--- src/rtl/sec_mask_pkg.sv ---
// rtl/sec_mask_pkg.sv - shared definitions for the masked conversion gadgets
//
// Purpose: default share geometry, the ISW random-bit count, the lexicographic
//          pair index used to pick r_pq out of a flat random vector, and the
//          FSM state type of the serial A2B converter.
// Ports:   none (package).

package sec_mask_pkg;

  localparam int K_WIDTH_DEF  = 32;
  localparam int N_SHARES_DEF = 8;

  typedef enum logic [1:0] {
    IDLE = 2'd0,
    ADD  = 2'd1,
    DONE = 2'd2
  } state_t;

  // Fresh random bits needed by one N-share ISW AND.
  function automatic int rand_and(input int n);
    return n * (n - 1) / 2;
  endfunction

  // Position of pair (p,q), p<q, when pairs are enumerated
  // (0,1),(0,2)...(0,n-1),(1,2)...(n-2,n-1).
  function automatic int idx(input int p, input int q, input int n);
    return p * (2 * n - p - 1) / 2 + (q - p - 1);
  endfunction

endpackage

--- src/rtl/sec_and_n.sv ---
// rtl/sec_and_n.sv - combinational N-share ISW SecAnd over 1-bit shares
//
// Purpose: z = x & y on Boolean-shared single bits, ISW construction.
// Ports:
//   x, y  in   N     input sharings (share s = bit s)
//   r     in   RW    fresh randomness, r_pq = r[idx(p,q,N)]
//   z     out  N     output sharing of x & y

module sec_and_n
  import sec_mask_pkg::*;
#(
  parameter int N  = N_SHARES_DEF,
  parameter int RW = (rand_and(N) > 0) ? rand_and(N) : 1
) (
  input  logic [N-1:0]  x,
  input  logic [N-1:0]  y,
  input  logic [RW-1:0] r,
  output logic [N-1:0]  z
);

  // t[p][q] is the cross-term contribution share p receives from pair {p,q}.
  // The lower share of a pair takes r_pq directly; the upper share takes
  // (r_pq ^ x_p y_q) ^ x_q y_p, bracketed in that order so r masks first.
  logic [N-1:0] t [N];

  for (genvar p = 0; p < N; p++) begin : g_row
    for (genvar q = 0; q < N; q++) begin : g_col
      if (p < q) begin : g_lo
        assign t[p][q] = r[idx(p, q, N)];
      end else if (p > q) begin : g_hi
        assign t[p][q] = (r[idx(q, p, N)] ^ (x[q] & y[p])) ^ (x[p] & y[q]);
      end else begin : g_diag
        assign t[p][q] = 1'b0;
      end
    end
    assign z[p] = (x[p] & y[p]) ^ (^t[p]);
  end

endmodule

--- src/rtl/sec_a2b_serial.sv ---
// rtl/sec_a2b_serial.sv - bit-serial arithmetic-to-Boolean mask converter
//
// Purpose: converts an N-share arithmetic sharing (sum mod 2^K) into an
//          N-share Boolean sharing by adding shares 1..N-1 into a Boolean
//          accumulator z one bit per cycle with a masked ripple carry.
// Ports:
//   clk, rst_n  in   1          clock, asynchronous active-low reset
//   i_vld       in   1          input sharing valid
//   o_rdy       out  1          idle; input accepted on i_vld && o_rdy
//   i_a         in   MASKWIDTH  arithmetic shares, share s at [s*K +: K]
//   rnd         in   RAND_AND   fresh randomness for this cycle
//   rnd_vld     in   1          rnd valid; low freezes the ADD phase
//   o_b         out  MASKWIDTH  Boolean shares, same packing as i_a
//   ovld        out  1          one-cycle pulse, o_b valid

module sec_a2b_serial
  import sec_mask_pkg::*;
#(
  parameter int K_WIDTH   = K_WIDTH_DEF,
  parameter int N_SHARES  = N_SHARES_DEF,
  parameter int MASKWIDTH = K_WIDTH * N_SHARES,
  parameter int RAND_AND  = rand_and(N_SHARES)
) (
  input  logic                                  clk,
  input  logic                                  rst_n,
  input  logic                                  i_vld,
  output logic                                  o_rdy,
  input  logic [MASKWIDTH-1:0]                  i_a,
  input  logic [((RAND_AND > 0) ? RAND_AND : 1)-1:0] rnd,
  input  logic                                  rnd_vld,
  output logic [MASKWIDTH-1:0]                  o_b,
  output logic                                  ovld
);

  localparam int RW = (RAND_AND > 0) ? RAND_AND : 1;
  // Shares 1..N-1 are kept; share s lives at a_q[(s-1)*K +: K].
  localparam int AW = (N_SHARES > 1) ? (N_SHARES - 1) * K_WIDTH : K_WIDTH;
  localparam int IW = (N_SHARES > 1) ? $clog2(N_SHARES) : 1;
  localparam int JW = (K_WIDTH > 1) ? $clog2(K_WIDTH) : 1;
  localparam logic [IW-1:0] I_LAST = IW'(N_SHARES - 1);
  localparam logic [JW-1:0] J_LAST = JW'(K_WIDTH - 1);

  state_t                state_q, state_d;
  logic [MASKWIDTH-1:0]  z_q, z_d;
  logic [AW-1:0]         a_q;
  logic [N_SHARES-1:0]   c_q;
  logic [IW-1:0]         i_q;
  logic [JW-1:0]         j_q;

  logic                  accept, add_step, wrap, last_step;
  logic [K_WIDTH-1:0]    a_cur, xs, zs;
  logic [N_SHARES-1:0]   x_bit, y_bit, s_bit, and_out, c_next;

  assign o_rdy     = (state_q == IDLE);
  assign accept    = (state_q == IDLE) && i_vld;
  assign add_step  = (state_q == ADD) && rnd_vld;
  assign wrap      = (j_q == J_LAST);
  assign last_step = add_step && wrap && (i_q == I_LAST);

  // Operand bits for the current (i, j): x from the accumulator, y is the
  // trivially shared bit j of a_i (only share 0 non-zero).
  always_comb begin
    a_cur = '0;
    x_bit = '0;
    y_bit = '0;
    xs    = '0;
    for (int s = 1; s < N_SHARES; s++) begin
      if (i_q == IW'(s)) a_cur = a_q[(s-1)*K_WIDTH +: K_WIDTH];
    end
    for (int s = 0; s < N_SHARES; s++) begin
      xs       = z_q[s*K_WIDTH +: K_WIDTH];
      x_bit[s] = xs[j_q];
    end
    y_bit[0] = a_cur[j_q];
  end

  assign s_bit = x_bit ^ y_bit ^ c_q;

  // Masked majority: maj(x,y,c) = ((x^c) & (y^c)) ^ c.
  sec_and_n #(
    .N  (N_SHARES),
    .RW (RW)
  ) u_and (
    .x (x_bit ^ c_q),
    .y (y_bit ^ c_q),
    .r (rnd),
    .z (and_out)
  );

  assign c_next = and_out ^ c_q;

  always_comb begin
    z_d = z_q;
    zs  = '0;
    if (accept) begin
      z_d = MASKWIDTH'(i_a[K_WIDTH-1:0]);
    end else if (add_step) begin
      for (int s = 0; s < N_SHARES; s++) begin
        zs                        = z_q[s*K_WIDTH +: K_WIDTH];
        zs[j_q]                   = s_bit[s];
        z_d[s*K_WIDTH +: K_WIDTH] = zs;
      end
    end
  end

  always_comb begin
    state_d = state_q;
    unique case (state_q)
      IDLE:    if (i_vld) state_d = (N_SHARES == 1) ? DONE : ADD;
      ADD:     if (last_step) state_d = DONE;
      DONE:    state_d = IDLE;
      default: state_d = IDLE;
    endcase
  end

  always_ff @(posedge clk or negedge rst_n) begin
    if (!rst_n) begin
      state_q <= IDLE;
      z_q     <= '0;
      a_q     <= '0;
      c_q     <= '0;
      i_q     <= '0;
      j_q     <= '0;
      o_b     <= '0;
      ovld    <= 1'b0;
    end else begin
      state_q <= state_d;
      z_q     <= z_d;
      ovld    <= (state_q == DONE);
      if (state_q == DONE) o_b <= z_q;
      if (accept) begin
        a_q <= i_a[MASKWIDTH-1 -: AW];
        i_q <= IW'(1);
        j_q <= '0;
        c_q <= '0;
      end else if (add_step) begin
        if (wrap) begin
          // Carry out of the top bit is dropped: addition is mod 2^K.
          j_q <= '0;
          i_q <= i_q + IW'(1);
          c_q <= '0;
        end else begin
          j_q <= j_q + JW'(1);
          c_q <= c_next;
        end
      end
    end
  end

endmodule

--- config.mk ---
export PLATFORM = asap7
export DESIGN_NAME = sec_a2b_serial
export DESIGN_NICKNAME = d
export VERILOG_FILES = /design/src/rtl/sec_mask_pkg.sv /design/src/rtl/sec_and_n.sv /design/src/rtl/sec_a2b_serial.sv
export SDC_FILE = /design/constraint.sdc
export NUM_CORES = 2
export LEC_CHECK = 0
export ABC_AREA = 1
export BUFFER_PORTS_ARGS = -buffer_cell BUFx2_ASAP7_75t_R
export CORE_MARGIN = 2.5
export CORE_UTILIZATION = 45
export CORNER = TC
export CTS_BUF_LIST = BUFx8_ASAP7_75t_R
export CTS_CLUSTER_DIAMETER = 25
export DETAILED_ROUTE_END_ITERATION = 6
export GPL_TIMING_DRIVEN = 0
export HOLD_SLACK_MARGIN = 6.0
export MAX_ROUTING_LAYER = M5
export PLACE_DENSITY = 0.68
export SLEW_MARGIN = 10
export SYNTH_ARGS = -nofsm -noshare
export SYNTH_HDL_FRONTEND = slang
export SYNTH_SLANG_ARGS = --single-unit
--- constraint.sdc ---
# times in ps, capacitances in fF
create_clock -name clk -period 736 [get_ports clk]
set_input_delay 36.8 -clock clk [delete_from_list [all_inputs] [get_ports clk]]
set_output_delay 36.8 -clock clk [all_outputs]
set_load 5 [all_outputs]
==> out/metrics.csv <==
metric,value,unit
run status,"complete, no violations",
number of storage elements in the synthesis netlist,755,
worst ir drop on vdd,0.00438,V
HPWL reported at the end of detailed placement,15.9,mm
Top Ports,546,
setup-violating endpoint count in the final report,0,
number of distinct library cells after synthesis,38,
share of synthesized area occupied by flip-flops and latches,0.494,
Avg Inst Size Synth,0.143,sq um
Leakage,597,nW
setup skew after layout,8.94,ps
PwrDens,6550,mW/mm^2
Post-Syn Instances,4060,
Util after Layout,0.596,
"Warnings, synthesis",1,
total cell area at the placement stage,666,sq um
average vias per placed instance,7.58,
overall die area,0.00167,sq mm
Overall Global Routing Usage,0.203,
final hold viol count,0,
Reg2Reg Launch Point,j_q[3]$_DFFE_PN0P_,
wire length of the first global-routing pass,30.9,mm
Max transition margin,0.241,
clock tree from TritonCTS,built,
clock buffers created by TritonCTS,93,
number of routed nets with antenna violations,0,
area growth from synthesis to final layout,31.4,%
site row count,132,
routing layer with the top usage in global route,M2,
largest cells by area after synthesis,"DFFASRHQNx1 (49%), NOR2x1 (11%), AO21x1 (8.1%), INVx1 (5.0%), AO32x1 (3.6%)",
number of maximum-capacitance constraint violations,0,
Crit path arrival time,740,ps
area of all sequential standard cells,286,sq um
minimum clock period after layout,662,ps
Initial Utilization,0.454,
total standard cell area after synthesis,579,sq um
Inserted Diodes,0,
final routed wire length divided by cell count,3.29,microns
maximum fanout along the worst path,7,
Root Driver,BUFx8,
Chip Height,40.9,microns
area of all placed cells without fillers,761,sq um
core box area,0.00128,sq mm
routed wire length,22.5,mm
primary flip-flop cell chosen by synthesis mapping,DFFASRHQNx1,
library cell with the highest instance count after synthesis,DFFASRHQNx1,
via count of the first global-routing pass,44900,
cell type with the largest total area after synthesis,DFFASRHQNx1,
CTS sink cnt,755,
startpoint of the most critical hold path,i_a[253],
Final GP Congestion,0.719,
maximum buffer depth of the clock tree,3,
type of origin of the critical path,flip-flop,
largest net degree at the start of global routing,89,
Final #Nets,6730,
CP Capture Type,flip-flop,
launch point of the critical path,j_q[3]$_DFFE_PN0P_,
M3 Usage GRT,0.308,
count of routing violations after the opening detailed-route iteration,1295,
class of the most critical setup path,reg -> reg,
Die W,40.9,microns
footprint of the multi-input gates,243,sq um
sum of overflow across all layers after global routing,0,
slew at the pin with the worst max-slew slack,243,ps
detailed-route DRC error count,0,
share of the cycle needed by the critical path after routing,0.900,
fill cell count,6467,
unrepaired setup endpoints after global routing,no,
"CTS clk-pin slew, worst paths",17,ps
H-tree levels,3,
Max Fclk,1510,MHz
number of buffers added on ports,545,
share of the synthesized area in the top cell type,0.494,
router iterations before antenna repair,5,
required time of the worst setup path,814,ps
clock latency on the worst-skew pair,104,ps
M2 Usage GRT,0.321,
share of cells above drive strength 1,0.333,
count of final max-slew check failures,0,
kind of path behind the tightest hold check,in -> reg,
slack of the worst reg-to-reg path,74,ps
DR vias,51900,
cell types with the highest counts after synthesis,"DFFASRHQNx1 (755), NOR2x1 (750), INVx1 (662), AO21x1 (538), BUFx2 (198)",
"FFs w/ async S/R, synth",1.00,
GRT M4 Usage,0.0861,
[through the flow]
| step | total power, mW | hold WS [ps] | TNS [ps] | setup WS [ps] | cells |
|---|---|---|---|---|---|
| floorplan | 3.34 | 15.6 | 0 | 218 | 4814 |
| global placement | 3.80 | 57.8 | -529531 | -806 | 5690 |
| detailed placement | 3.81 | 57.9 | 0 | 96.3 | 5700 |
| CTS | 4.90 | 6.02 | 0 | 91.8 | 6843 |
| global route | 5.08 | 6.54 | 0 | 67.6 | 6843 |
| finish | 4.98 | 12.6 | 0 | 73.8 | 6843 |
[final timing paths]
kind                                        end  depth (start not counted)
min                        a_q[221]$_DFFE_PN0P_                          5
min reg2reg                  z_q[4]$_DFFE_PN0P_                          1
max reg2reg                  c_q[7]$_DFFE_PN0P_                         19
max in group asynchronous  a_q[101]$_DFFE_PN0P_                          7
max                          c_q[7]$_DFFE_PN0P_                         19
min in group asynchronous  o_b[138]$_DFFE_PN0P_                          5
[layout by cell type, fill, tap and decap left out, types with 3 or more instances in the layout]
cell type	count
NAND2x1	148
AND3x1	81
XOR2x2	94
AO22x1	69
OR3x1	23
BUFx8	122
BUFx2	1719
NAND3x1	49
AOI22x1	83
OA211x2	13
OAI22x1	17
NOR3x1	5
NAND2x2	3
AO32x1	177
INVx3	8
BUFx6f	11
TIEHIx1	755
AOI21x1	55
XNOR2x2	12
BUFx4f	7
BUFx24	10
INVx4	3
BUFx3	32
DFFASRHQNx1	755
INVx2	14
INVx1	692
AND2x2	31
OA21x2	43
AND4x1	23
NOR2x2	4
AO21x1	538
OAI21x1	120
OA22x2	32
NOR2x1	750
BUFx5	3
[flip-flops by register name (all words and copies together), names as in the netlist]
register	count
i_q	3
a_q	224
j_q	5
o_b	256
c_q	8
z_q	256
state_q	2
ovld	1
[kinds of logic (layout without fill, tap and decap cells)]
kind of cell | Yosys count | in the layout | synth area share
AOI/OAI and AO/OA | 1150 | 1150 | 0.212
adders and majority gates | 2 | 2 | 0.000453
xor gates and xnor gates | 108 | 108 | 0.0300
and+or+nand+nor | 1119 | 1119 | 0.177
DFF | 755 | 755 | 0.494
other | 1 | 755 | 0.0000755
buffers and inverters | 925 | 2623 | 0.0859
[area by class of cell]
type                            instances  share of cell area
Tap cell                              331              0.0127
Clock buffer                          120              0.0276
Inverter                              674              0.0391
Timing Repair Buffer                 1533               0.152
Multi-Input combinational cell       2379               0.320
Sequential cell                       755               0.376
Clock inverter                         45             0.00314
Buffer                                251              0.0263
Tie cell                              755              0.0434
[layer usage]
| layer | wire length (microns) | part of all wire |
|---|---|---|
| M2 | 6340 | 0.28 |
| M3 | 10400 | 0.46 |
| M4 | 4420 | 0.20 |
| M5 | 1370 | 0.061 |
| M6 | 0 | 0 |
| M7 | 0 | 0 |
[worst max-delay path, stage by stage, from the launching register on]
cell         delay (ps)
DFFASRHQNx1          78
INVx1                37
AND3x1               32
BUFx3                34
INVx1                60
AOI21x1              30
NOR2x1               19
NAND2x1              34
NOR2x1               28
NAND2x1              51
NAND2x1              33
OAI21x1              26
NAND2x1              13
XOR2x2               38
NAND2x1              11
AOI21x1              13
NOR2x1               16
XOR2x2               30
XOR2x1               26
OAI21x1              13
[power by group]
group          switching (mW)  total [mW]  internal [mW]
Clock                   0.463        1.02          0.562
Combinational            1.51        2.60           1.10
Sequential              0.135        1.35           1.22
[repair_timing]
item,CTS,global route
hold buffers,978,0
endpoints found under the hold margin,339,0
setup buffers,0,0
No activity file was read; power rests on OpenSTA's default activity.
